--- config.mk ---
export PLATFORM = ihp-sg13g2
export DESIGN_NAME = dds_sample_gen
export DESIGN_NICKNAME = d
export VERILOG_FILES = /design/src/rtl/dds_sample_gen.sv
export SDC_FILE = /design/constraint.sdc
export NUM_CORES = 1
export LEC_CHECK = 0
export ABC_CLOCK_PERIOD_IN_PS = 2310
export BUFFER_PORTS_ARGS = -buffer_cell sg13g2_buf_4
export CORE_ASPECT_RATIO = 1.75
export CORE_MARGIN = 20
export CORE_UTILIZATION = 52
export CTS_CLUSTER_DIAMETER = 60
export DETAILED_ROUTE_END_ITERATION = 8
export PLACE_DENSITY = 0.74
export SYNTH_ARGS = -nofsm -noshare
export SYNTH_HDL_FRONTEND = slang
export SYNTH_SLANG_ARGS = --single-unit
--- constraint.sdc ---
create_clock -name Fg_CLK -period 2.31 [get_ports Fg_CLK]
set_input_delay 0.231 -clock Fg_CLK [delete_from_list [all_inputs] [get_ports Fg_CLK]]
set_output_delay 0.231 -clock Fg_CLK [all_outputs]
set_load 0.1 [all_outputs]
--- src/rtl/dds_sample_gen.sv ---
// Direct digital synthesis sample generator producing saw/square/triangle/sine samples on a divided tick.
// Define DDS_SINE_LUT_EN to build the quarter-wave sine table; otherwise waveform 11 falls back to triangle.
module dds_sample_gen #(
  parameter int PHASE_W = 24,
  parameter int DIV     = 240
) (
  input  logic       Fg_CLK,
  input  logic       RESETn,
  input  logic       Enable,
  input  logic       Ready,
  input  logic [3:0] Mode,
  output logic [7:0] Sample,
  output logic       SampleValid,
  output logic       Running
);

  localparam int               CNT_W    = (DIV > 1) ? $clog2(DIV) : 1;
  localparam logic [CNT_W-1:0] CNT_LAST = CNT_W'(DIV - 1);

  typedef enum logic [1:0] {IDLE, RUN, HOLD} state_t;

  state_t             state, state_next;
  logic [PHASE_W-1:0] phase, tuning_word;
  logic [PHASE_W:0]   phase_sum;
  logic [CNT_W-1:0]   tick_cnt;
  logic [3:0]         mode_q;
  logic               pending, start, advance, tick, emit;
  logic [7:0]         p, tri_val, wave;

  always_ff @(posedge Fg_CLK or negedge RESETn) begin
    if (!RESETn) state <= IDLE;
    else         state <= state_next;
  end

  // Enable=0 leaves RUN/HOLD before any Ready-driven transition is considered
  always_comb begin
    state_next = state;
    case (state)
      IDLE:    if (Enable && Ready) state_next = RUN;
      RUN:     if (!Enable) state_next = IDLE;
               else if (!Ready) state_next = HOLD;
      HOLD:    if (!Enable) state_next = IDLE;
               else if (Ready) state_next = RUN;
      default: state_next = IDLE;
    endcase
  end

  assign Running = (state != IDLE);
  assign start   = (state == IDLE) && Enable && Ready;
  assign advance = (state == RUN) && Enable && Ready;
  assign tick    = advance && (tick_cnt == CNT_LAST);
  assign emit    = advance && pending;

  always_comb begin
    tuning_word = PHASE_W'(167772);
    case (mode_q[3:2])
      2'b00: tuning_word = PHASE_W'(167772);
      2'b01: tuning_word = PHASE_W'(335544);
      2'b10: tuning_word = PHASE_W'(838861);
      2'b11: tuning_word = PHASE_W'(1677722);
      default: tuning_word = PHASE_W'(167772);
    endcase
  end

  assign phase_sum = {1'b0, phase} + {1'b0, tuning_word};
  assign p         = phase[PHASE_W-1 -: 8];
  assign tri_val   = p[7] ? ~{p[6:0], 1'b0} : {p[6:0], 1'b0};

`ifdef DDS_SINE_LUT_EN
  // round(127*sin(2*pi*i/256)) for i = 0..63
  localparam logic [6:0] SINE_Q [64] = '{
    7'd0,   7'd3,   7'd6,   7'd9,   7'd12,  7'd16,  7'd19,  7'd22,
    7'd25,  7'd28,  7'd31,  7'd34,  7'd37,  7'd40,  7'd43,  7'd46,
    7'd49,  7'd51,  7'd54,  7'd57,  7'd60,  7'd63,  7'd65,  7'd68,
    7'd71,  7'd73,  7'd76,  7'd78,  7'd81,  7'd83,  7'd85,  7'd88,
    7'd90,  7'd92,  7'd94,  7'd96,  7'd98,  7'd100, 7'd102, 7'd104,
    7'd106, 7'd107, 7'd109, 7'd111, 7'd112, 7'd113, 7'd115, 7'd116,
    7'd117, 7'd118, 7'd120, 7'd121, 7'd122, 7'd122, 7'd123, 7'd124,
    7'd125, 7'd125, 7'd126, 7'd126, 7'd126, 7'd127, 7'd127, 7'd127
  };
  logic [5:0] sine_idx;
  logic [6:0] sine_mag;
  assign sine_idx = p[6] ? ~p[5:0] : p[5:0];
  assign sine_mag = SINE_Q[sine_idx];
`endif

  always_comb begin
    wave = p;
    case (mode_q[1:0])
      2'b00: wave = p;
      2'b01: wave = {8{p[7]}};
      2'b10: wave = tri_val;
`ifdef DDS_SINE_LUT_EN
      2'b11: wave = p[7] ? (8'd128 - {1'b0, sine_mag}) : (8'd128 + {1'b0, sine_mag});
`else
      2'b11: wave = tri_val;
`endif
      default: wave = p;
    endcase
  end

  // A new Mode is only accepted on a tick whose add wraps the accumulator, so waveforms change glitch-free
  always_ff @(posedge Fg_CLK or negedge RESETn) begin
    if (!RESETn) begin
      phase       <= '0;
      tick_cnt    <= '0;
      mode_q      <= '0;
      pending     <= 1'b0;
      Sample      <= 8'h80;
      SampleValid <= 1'b0;
    end else begin
      SampleValid <= emit;
      if (start) begin
        phase    <= '0;
        tick_cnt <= '0;
        mode_q   <= Mode;
        pending  <= 1'b0;
      end else if (advance) begin
        pending <= tick;
        if (tick) begin
          tick_cnt <= '0;
          phase    <= phase_sum[PHASE_W-1:0];
          if (phase_sum[PHASE_W]) mode_q <= Mode;
        end else begin
          tick_cnt <= tick_cnt + 1'b1;
        end
      end
      if (state_next == IDLE) Sample <= 8'h80;
      else if (emit)          Sample <= wave;
    end
  end

endmodule
==> summary.md, run 1 <==
| Metric | Value |
|---|---|
| Detailed-route vias per instance | `7.06` |
| Total leakage power | `0.390 uW` |
| Port-buffer cells | `17` |
| Cts bufs inserted | `9` |
| Required time of the critical path | `2.37 ns` |
| Row count | `40` |
| Max Clock Freq | `468 MHz` |
| Internal power contribution | `1560 uW` |
| Seq/Total Area, Yosys | `32.5%` |
| Vias in the first global route | `3,632` |
| Final GP Congestion | `0.465` |
| Kind of capture point of the worst setup path | `register` |
| Final worst-path cycle share | `92.5%` |
| Fin. Hold Viols | `0` |
| Clk pwr share | `24.9%` |
| # resized after CTS | `0` |
| Drt first-iter violations | `392` |
| Final-report setup violation count | `0` |
| Max-fanout violation count | `0` |
| Fraction of layout instances using a drive strength above 1 | `6.51%` |
| Post-DP HPWL | `11.6 mm` |
| Sw Share | `21.5%` |
| TritonCTS clock tree | `done` |
| Power spent charging and discharging nets | `426 uW` |
| Metal4 demand-to-capacity share in global routing | `0.429%` |
| Residual overflow from global routing | `0` |
| Taps Inserted | `0` |
| Reg area | `0.00235 sq mm` |
| Post-layout worst setup margin | `0.173 ns` |
| Worst-Skew Late Latency | `0.18 ns` |
| Minimum clock period | `2.14 ns` |
| CTS root buf | `sg13g2_buf_8` |
| Worst Path Class, Setup | `register to register` |
| Number of warnings printed during yosys synthesis | `1` |
| Nets | `594` |
| Critical-path cell with the highest stage delay | `sg13g2_dfrbpq_1` |
| CP cell instances | `buf_1, buf_1, nand2b_1, a21oi_1, or4_1, a221oi_1, or3_1, o21ai_1, nand3_1, a221oi_1, o21ai_1` |
| Post-CTS Hold Buffers | `0` |
| Initial standard-cell utilization of the core | `53.8%` |
| Height of the chip | `196 microns` |
| Class of the worst hold path | `input port to register` |
| Run status | `completed` |
| Ports | `18` |
| Clock tree skew after final layout | `0.00462 ns` |
| Instance count of the mapped netlist | `550` |
| Number of sinks on the clock net | `48` |
| Horizontal die dimension | `129 microns` |
| Top fanout value on the critical path | `8` |
| Global-route wire length before repair | `23.0 mm` |
| Antenna violations before repair | `0` |
| Count of pins over their slew limit | `0` |
| Top post-synthesis cells by count | `sg13g2_o21ai_1, sg13g2_dfrbpq_1, sg13g2_nand2_1, sg13g2_nor2_1` |
| Slowest cell delay on critical path | `0.26 ns` |
| Post-synthesis register bit count | `48` |
| Worst endpoint data arrival time | `2.19 ns` |
| Kind of start point of the critical path | `register` |
| Area taken by multi-input logic gates | `0.00416 sq mm` |
| Post-synth top flop | `sg13g2_dfrbpq_1` |
| Avg Cell Area, Syn | `13.1 sq um` |
| Maximum ir drop on the vdd rail | `5590 uV` |
| Final antenna diode count | `0` |
| Top cells by area in the synthesized netlist | `sg13g2_dfrbpq_1, sg13g2_o21ai_1, sg13g2_nand3_1` |
| Cell accounting for the most synthesized area | `sg13g2_dfrbpq_1` |
| H-tree lvl count | `3` |
| Setup fix buffers added after clock tree synthesis | `0` |
| Total nets after synthesis | `558` |
| Signed area change from the synthesized netlist to the final layout | `5.10%` |
| Share of total power in combinational logic | `15.7%` |
| Post-synth top area share | `32.5%` |
| Drt drc | `0` |
| Power per cell area | `261 mW/mm^2` |
| Setup TNS | `0 ns` |
| Unrepaired setup endpoints after global routing | `false` |
| Max_cap viols | `0` |
| Count leader, synth | `sg13g2_o21ai_1` |
| WL/cell | `25.0 microns` |
| Maximum clock insertion buffer count | `2` |
| Placeable core area | `0.0134 sq mm` |
| Reg clk slew, reported paths | `0.03 ns` |
| Metal2 demand-to-capacity share in global routing | `23.4%` |
| Worst slew pin tran | `0.448 ns` |
| Maximum number of pins on one net before global-route repair | `9` |
| Post-Synthesis Cell Area | `0.00722 sq mm` |
| Drt total wl | `14.6 mm` |
| Post-detailed-route count of antenna-violating nets | `0` |
| Netlist cell types | `34` |
| Vias post-DR | `4,124` |
| Rel. slew slack | `82.1%` |
| Die ar. | `0.0253 sq mm` |
| Most Used Layer, Global Route | `Metal2` |
| Number of fillers in the final layout | `789` |
| Sequential Power Share | `59.4%` |
| Detailed Routing Iterations Pass 1 | `5` |
| Aggregate global-route resource usage | `7.98%` |
| Metal3 layer usage reported by global route | `9.49%` |
| Placement-stage worst setup slack | `0.218 ns` |
==> layout by cell type, fill, tap and decap left out, types with 22 or more instances in the layout <==
| cell | instances |
|---|---|
| sg13g2_o21ai_1 | 64 |
| sg13g2_buf_1 | 59 |
| sg13g2_dfrbpq_1 | 48 |
| sg13g2_nand2_1 | 43 |
| sg13g2_nor2_1 | 39 |
| sg13g2_nand3_1 | 37 |
| sg13g2_a21oi_1 | 29 |
| sg13g2_and2_1 | 28 |
| sg13g2_inv_1 | 24 |
| sg13g2_a21o_1 | 24 |
| sg13g2_nor3_1 | 22 |
==> cells by family (layout without fill, tap and decap cells) <==
logic type | count (synthesis) | in the layout | synth area share, %
AND/OR/NAND/NOR | 250 | 250 | 31.5
AO/OA/AOI/OAI | 149 | 149 | 21.6
buffers and inverters | 82 | 116 | 9.90
flip-flops | 48 | 48 | 32.5
XOR/XNOR | 16 | 16 | 3.21
multiplexers | 5 | 5 | 1.26
==> final cells by class <==
| type | instances | area share [%] |
|---|---|---|
| Multi-Input combinational cell | 420 | 54.8 |
| Sequential cell | 48 | 31.0 |
| Timing Repair Buffer | 81 | 9.56 |
| Clock buffer | 9 | 2.80 |
| Inverter | 26 | 1.91 |
==> path summary, 6_finish.rpt <==
kind | start | to | slack, ns | cells after the start
worst max-delay path | mode_q[2]$_DFFE_PN0P_ | phase[12]$_DFFE_PN0P_ | 0.17 | 11
worst min-delay path | Ready | state[1]$_DFF_PN0_ | 0.21 | 2
worst max register to register | mode_q[2]$_DFFE_PN0P_ | phase[12]$_DFFE_PN0P_ | 0.17 | 11
worst min register to register | Sample[0]$_DFFE_PN0P_ | Sample[0]$_DFFE_PN0P_ | 0.29 | 2
max in group asynchronous | RESETn | tick_cnt[4]$_DFFE_PN0P_ | 1.50 | 3
min in group asynchronous | RESETn | phase[1]$_DFFE_PN0P_ | 0.28 | 1
==> per-stage QoR <==
stage	power, uW	instances	area [sq um]	utilization [%]	hold slack [ns]
floorplan	1430	550	7220	-	0.289
global placement	1490	575	7380	55.0	0.279
detailed placement	1490	575	7380	55.0	0.283
CTS	1990	584	7590	56.6	0.196
global route	2050	584	7590	56.6	0.195
finish	1980	584	7590	56.6	0.213
==> worst max-delay path: cells and delay by family, from the launching register on <==
family                 cells  cell delay [ns]
AND/OR/NAND/NOR            4             0.72
AO/OA/AOI/OAI              5             0.65
buffers and inverters      2             0.38
flip-flops                 1             0.26
==> sequential cells by signal, indices dropped and copies added, names as in the netlist <==
register     count
pending          1
SampleValid      1
tick_cnt         8
Sample           8
phase           24
state            2
mode_q           4
==> power groups by stage <==
stage          Clock [uW]  Sequential, uW  Combinational [uW]
2_1_floorplan           0            1180                 247
3_3_place_gp            0            1190                 299
3_5_place_dp            0            1190                 307
4_1_cts               509            1180                 309
5_1_grt               535            1180                 340
6_report              494            1180                 312
==> metal layers <==
metal	wire, microns	vias to the layer above
Metal1	-	2049
Metal2	8220	1867
Metal3	5070	206
Metal4	1300	2
Metal5	6	-
Power figures use the tool's default switching activity.
==> inputs of run 2 (changes only) <==
CORE_ASPECT_RATIO = 0.9   (was 1.75)
==> summary.md, run 2 (synthesis results as in run 1) <==
| Metric | Value |
|---|---|
| Run status | `completed` |
| Total leakage power | `0.379 uW (-2.8%)` |
| Count of pins over their slew limit | `0 (unchanged)` |
| Maximum number of pins on one net before global-route repair | `9 (unchanged)` |
| Class of the worst hold path | `input port to register` |
| Minimum clock period | `2.19 ns (+0.0512 ns)` |
| CTS root buf | `sg13g2_buf_4` |
| Number of placed instances with taps included | `572 (-0.52%)` |
| Worst-Skew Late Latency | `0.25 ns (+0.07 ns)` |
| Unrepaired setup endpoints after global routing | `false` |
| Residual overflow from global routing | `0 (unchanged)` |
| Taps Inserted | `0 (unchanged)` |
| Initial standard-cell utilization of the core | `55.1% (+1.3 points)` |
| Power per cell area | `244 mW/mm^2 (-6.6%)` |
| Maximum ir drop on the vdd rail | `4140 uV (-26%)` |
| Rel. slew slack | `81.5% (-0.62 points)` |
| Kind of start point of the critical path | `register` |
| # resized after CTS | `0 (unchanged)` |
| Signed area change from the synthesized netlist to the final layout | `3.52%` |
| Final antenna diode count | `0 (unchanged)` |
| Worst min-delay path startpoint | `Ready` |
| Placeable core area | `0.0131 sq mm (-2.4%)` |
| Capture point of the worst reg-to-reg path | `phase[12]$_DFFE_PN0P_` |
| Critical-path cell with the highest stage delay | `sg13g2_dfrbpq_1` |
| CP cell instances | `buf_2, buf_1, nand2b_1, a21oi_1, or4_1, a221oi_1, or3_1, o21ai_1, nand3_1, a221oi_1, o21ai_1` |
| Die ar. | `0.0249 sq mm (-1.4%)` |
| Worst Path Class, Setup | `register to register` |
| Worst hold margin | `0.136 ns (-0.0773 ns)` |
| Area post-placement | `0.00735 sq mm (-0.44%)` |
| Hold depth | `2 (unchanged)` |
| Final Instance Count excl. Fillers | `581 (-0.51%)` |
| Vias post-DR | `4,060 (-1.6%)` |
| Max-fanout violation count | `0 (unchanged)` |
| Max_cap viols | `0 (unchanged)` |
| Detailed Routing Iterations Pass 1 | `4 (-1)` |
| Drt drc | `0 (unchanged)` |
| Vias in the first global route | `3,907 (+7.6%)` |
| Most common library cell in the layout ignoring fill and taps | `sg13g2_o21ai_1` |
| Metal4 demand-to-capacity share in global routing | `0% (-0.43 points)` |
| Cts bufs inserted | `9 (unchanged)` |
| Metal3 layer usage reported by global route | `13.2% (+3.7 points)` |
| WL/cell | `25.0 microns (about the same)` |
| Detailed-route vias per instance | `6.99 (-1.0%)` |
| Timing startpoint of the critical path | `mode_q[3]$_DFFE_PN0P_` |
| Worst slew pin tran | `0.464 ns (+0.0155 ns)` |
| Most Used Layer, Global Route | `Metal2` |
| Horizontal die dimension | `164 microns (+27%)` |
| Slowest cell delay on critical path | `0.27 ns (about the same)` |
| Placement-stage worst setup slack | `0.259 ns (+0.0411 ns)` |
| TritonCTS clock tree | `done` |
| Setup slack, reg-to-reg | `0.12 ns (-0.05 ns)` |
| Post-CTS Hold Buffers | `0 (unchanged)` |
| Setup TNS | `0 ns (unchanged)` |
| Post-detailed-route count of antenna-violating nets | `0 (unchanged)` |
| Registers with the most flip-flops | `phase: 24 flops, Sample: 8 flops, tick_cnt: 8 flops` |
| Nets | `591 (-0.51%)` |
| Kind of capture point of the worst setup path | `register` |
| Reg clk slew, reported paths | `0.05 ns (+0.02 ns)` |
| Max Clock Freq | `457 MHz (-2.3%)` |
| Reg2Reg Depth | `11 (unchanged)` |
| Number of sinks on the clock net | `48 (unchanged)` |
| Height of the chip | `152 microns (-23%)` |
| Fin. Hold Viols | `0 (unchanged)` |
| Drt first-iter violations | `290 (-26%)` |
| Row count | `28 (-30%)` |
| Clock tree skew after final layout | `0.0161 ns (+0.0115 ns)` |
| Register with the most flip-flops | `phase` |
| Antenna violations before repair | `0 (unchanged)` |
| Maximum clock insertion buffer count | `2 (unchanged)` |
| Aggregate global-route resource usage | `7.86% (-0.13 points)` |
| Post-layout worst setup margin | `0.122 ns (-0.0512 ns)` |
| Metal2 demand-to-capacity share in global routing | `18.8% (-4.6 points)` |
| Drt total wl | `14.5 mm (-0.49%)` |
| Setup fix buffers added after clock tree synthesis | `0 (unchanged)` |
| Post-DP HPWL | `11.2 mm (-3.1%)` |
| Worst endpoint data arrival time | `2.30 ns (+0.11 ns)` |
| R2r startpoint | `mode_q[3]$_DFFE_PN0P_` |
| Top fanout value on the critical path | `8 (unchanged)` |
| Number of flip-flops in the largest register | `24 (unchanged)` |
| Finished Cell Area | `0.00748 sq mm (-1.5%)` |
| Final worst-path cycle share | `94.7% (+2.2 points)` |
| Final GP Congestion | `0.459 (-1.3%)` |
| Global-route wire length before repair | `23.6 mm (+2.9%)` |
| Required time of the critical path | `2.42 ns (+0.05 ns)` |
| Port-buffer cells | `17 (unchanged)` |
| H-tree lvl count | `3 (unchanged)` |
| Ports | `18 (unchanged)` |
| Final-report setup violation count | `0 (unchanged)` |
| Commonest cells after routing, fill and taps aside | `sg13g2_o21ai_1, sg13g2_buf_1, sg13g2_dfrbpq_1` |
| Capture endpoint of the worst hold path | `state[1]$_DFF_PN0_` |
| Fraction of layout instances using a drive strength above 1 | `6.02% (-0.48 points)` |
-- run 2: how the worst max path moves through the flow --
stage                                  endpoint  slack [ns]  depth (start not counted)
final                     phase[12]$_DFFE_PN0P_        0.12                         11
after global routing      phase[12]$_DFFE_PN0P_        0.03                         11
after CTS                 phase[12]$_DFFE_PN0P_        0.21                         11
after detailed placement  mode_q[0]$_DFFE_PN0P_        0.26                         10
after global placement    phase[12]$_DFFE_PN0P_        0.32                         11
after floorplan           phase[23]$_DFFE_PN0P_        0.66                         13
-- run 2: layout make-up --
cell class,count,area (sq um)
timing repair buffer,78,693
fill,742,5630
sequential,48,2350
clock buffer,9,131
inverter,26,145
multi-input combinational,420,4160
-- run 2: critical path, delay by kind of cell (launching register included) --
kind	cells	cell delay [ns]
AO/OA/AOI/OAI	5	0.73
flip-flops	1	0.27
AND/OR/NAND/NOR	4	0.78
buffers and inverters	2	0.30
-- run 2: metrics by stage --
step | util [%] | power, uW
5_1_grt | 57.1 | 1890
2_1_floorplan | - | 1430
4_1_cts | 57.1 | 1830
3_5_place_dp | 56.1 | 1490
3_3_place_gp | 56.1 | 1480
6_report | 57.1 | 1820
-- run 2: power breakdown --
group          internal (uW)  total [uW]  switching (uW)
Clock                    144         337             193
Combinational            112         311             199
Sequential              1150        1170            23.4
-- run 2: metal layers --
layer	wire length, microns	part of all wire (%)
Metal3	6720	46
Metal2	7230	50
Metal5	0	0
Metal4	576	4.0
==> inputs of run 3 (changes only) <==
SETUP_SLACK_MARGIN = 0.15   (was unset)
==> summary.md, run 3 (synthesis results as in run 1) <==
| Metric | Value |
|---|---|
| Run status | `completed` |
| Ports | `18 (unchanged)` |
| Horizontal die dimension | `164 microns (unchanged)` |
| Number of flip-flops in the largest register | `24 (unchanged)` |
| Worst slew pin tran | `0.458 ns (-0.00604 ns)` |
| Top fanout value on the critical path | `8 (unchanged)` |
| WL/cell | `25.0 microns (-0.12%)` |
| Area post-placement | `0.00735 sq mm (unchanged)` |
| Kind of capture point of the worst setup path | `register` |
| Count of pins over their slew limit | `0 (unchanged)` |
| Max Clock Freq | `483 MHz (+5.8%)` |
| Drt total wl | `14.6 mm (+0.40%)` |
| Placement-stage worst setup slack | `0.259 ns (unchanged)` |
| Most common library cell in the layout ignoring fill and taps | `sg13g2_o21ai_1` |
| Max_cap viols | `0 (unchanged)` |
| H-tree lvl count | `3 (unchanged)` |
| Max-fanout violation count | `0 (unchanged)` |
| Worst hold margin | `0.136 ns (+0.000259 ns)` |
| Finished Cell Area | `0.00752 sq mm (+0.56%)` |
| Vias in the first global route | `3,907 (unchanged)` |
| Rel. slew slack | `81.8% (+0.24 points)` |
| Reg clk slew, reported paths | `0.05 ns (about the same)` |
| TritonCTS clock tree | `done` |
| Post-layout worst setup margin | `0.241 ns (+0.119 ns)` |
| Detailed-route vias per instance | `7.01 (+0.25%)` |
| Metal4 wire length | `605 microns (+5.0%)` |
| Minimum clock period | `2.07 ns (-0.119 ns)` |
| Required time of the critical path | `2.43 ns (about the same)` |
| Initial standard-cell utilization of the core | `55.1% (unchanged)` |
| Kind of start point of the critical path | `register` |
| Clock tree skew after final layout | `0.0156 ns (-0.000502 ns)` |
| Worst endpoint data arrival time | `2.18 ns (-0.12 ns)` |
| Signed area change from the synthesized netlist to the final layout | `4.09%` |
| Unrepaired setup endpoints after global routing | `false` |
| Residual overflow from global routing | `0 (unchanged)` |
| Taps Inserted | `0 (unchanged)` |
| Power per cell area | `242 mW/mm^2 (-0.61%)` |
| Pwr Total | `1820 uW (about the same)` |
| Register with the most flip-flops | `phase` |
| Height of the chip | `152 microns (unchanged)` |
| Post-CTS Hold Buffers | `0 (unchanged)` |
| Reg2Reg Depth | `11 (unchanged)` |
| Worst Path Class, Setup | `register to register` |
| Hold depth | `2 (unchanged)` |
| Post-DP HPWL | `11.2 mm (unchanged)` |
| Commonest cells after routing, fill and taps aside | `sg13g2_o21ai_1, sg13g2_buf_1, sg13g2_dfrbpq_1` |
| Cts bufs inserted | `9 (unchanged)` |
| Number of sinks on the clock net | `48 (unchanged)` |
| Global-route wire length before repair | `23.6 mm (unchanged)` |
| Aggregate global-route resource usage | `7.86% (unchanged)` |
| Registers with the most flip-flops | `phase: 24 flops, Sample: 8 flops, tick_cnt: 8 flops` |
| Nets | `594 (+0.51%)` |
| Fraction of layout instances using a drive strength above 1 | `6.85% (+0.83 points)` |
| Maximum number of pins on one net before global-route repair | `9 (unchanged)` |
| Placeable core area | `0.0131 sq mm (unchanged)` |
| Drt first-iter violations | `297 (+2.4%)` |
| Final-report setup violation count | `0 (unchanged)` |
| Sum of Metal3 wire segment lengths after detailed routing | `6.76 mm (+0.61%)` |
| Worst-Skew Late Latency | `0.25 ns (about the same)` |
| Detailed Routing Iterations Pass 1 | `4 (unchanged)` |
| Final GP Congestion | `0.459 (unchanged)` |
| Total leakage power | `0.377 uW (-0.57%)` |
| CTS root buf | `sg13g2_buf_4` |
| Die ar. | `0.0249 sq mm (unchanged)` |
| Post-detailed-route count of antenna-violating nets | `0 (unchanged)` |
| Class of the worst hold path | `input port to register` |
| Maximum ir drop on the vdd rail | `5080 uV (+23%)` |
| Maximum clock insertion buffer count | `2 (unchanged)` |
| Row count | `28 (unchanged)` |
| Metal2 Routed Length | `7.21 mm (-0.35%)` |
| Antenna violations before repair | `0 (unchanged)` |
| Final worst-path cycle share | `89.6% (-5.2 points)` |
| Drt drc | `0 (unchanged)` |
| Vias post-DR | `4,091 (+0.76%)` |
| Port-buffer cells | `17 (unchanged)` |
| Setup TNS | `0 ns (unchanged)` |
| Fin. Hold Viols | `0 (unchanged)` |
| Final antenna diode count | `0 (unchanged)` |
## run 3: cell count changes in the layout (fill, tap and decap cells not counted), sizes merged
cell	previous run	this run
buf	87	90
## run 3: report_power, final
part / switching, uW / internal [uW]
Sequential: 22.8 / 1150
Combinational: 199 / 112
Clock: 192 / 144
Total: 413 / 1410
## run 3: repair_timing
item                       CTS  global route
gates resized for setup      0             3
setup buffers                0             3
setup endpoints to repair    0             8
## run 3: metal layers
layer	track usage (%)	part of all wire (%)
Metal3	13.2	46
Metal2	18.8	49
Metal5	0	0.082
Metal4	0	4.1
## run 3: path summary, 6_finish.rpt
kind,from,endpoint,slack [ns]
setup / recovery,mode_q[2]$_DFFE_PN0P_,mode_q[0]$_DFFE_PN0P_,0.24
hold / removal,Ready,state[1]$_DFF_PN0_,0.14
setup reg to reg,mode_q[2]$_DFFE_PN0P_,mode_q[0]$_DFFE_PN0P_,0.24
hold reg to reg,Sample[3]$_DFFE_PN0P_,Sample[3]$_DFFE_PN0P_,0.30
min in group asynchronous,RESETn,Sample[1]$_DFFE_PN0P_,0.18
max in group asynchronous,RESETn,tick_cnt[6]$_DFFE_PN0P_,1.58
## run 3: area by class of cell
cell class | instances | area [sq um]
Timing Repair Buffer | 81 | 733
Clock buffer | 9 | 131
Inverter | 26 | 145
Fill cell | 742 | 5590
Sequential cell | 48 | 2350
Multi-Input combinational cell | 420 | 4160
## run 3: stage by stage
stage / cells / util [%]
floorplan: 550 / -
global placement: 572 / 56.1
detailed placement: 572 / 56.1
CTS: 581 / 57.1
global route: 584 / 57.4
finish: 584 / 57.4
## run 3: critical path, cell delays in order (launching register included)
cell and delay, ns:
sg13g2_dfrbpq_1 0.27, sg13g2_buf_1 0.18, sg13g2_nor2b_2 0.10, sg13g2_a22oi_1 0.11, sg13g2_o21ai_1 0.19, sg13g2_and2_1 0.17, sg13g2_nand3_1 0.13, sg13g2_and3_1 0.13
sg13g2_a221oi_1 0.26, sg13g2_buf_2 0.20, sg13g2_nand4_1 0.13, sg13g2_nand3_1 0.07
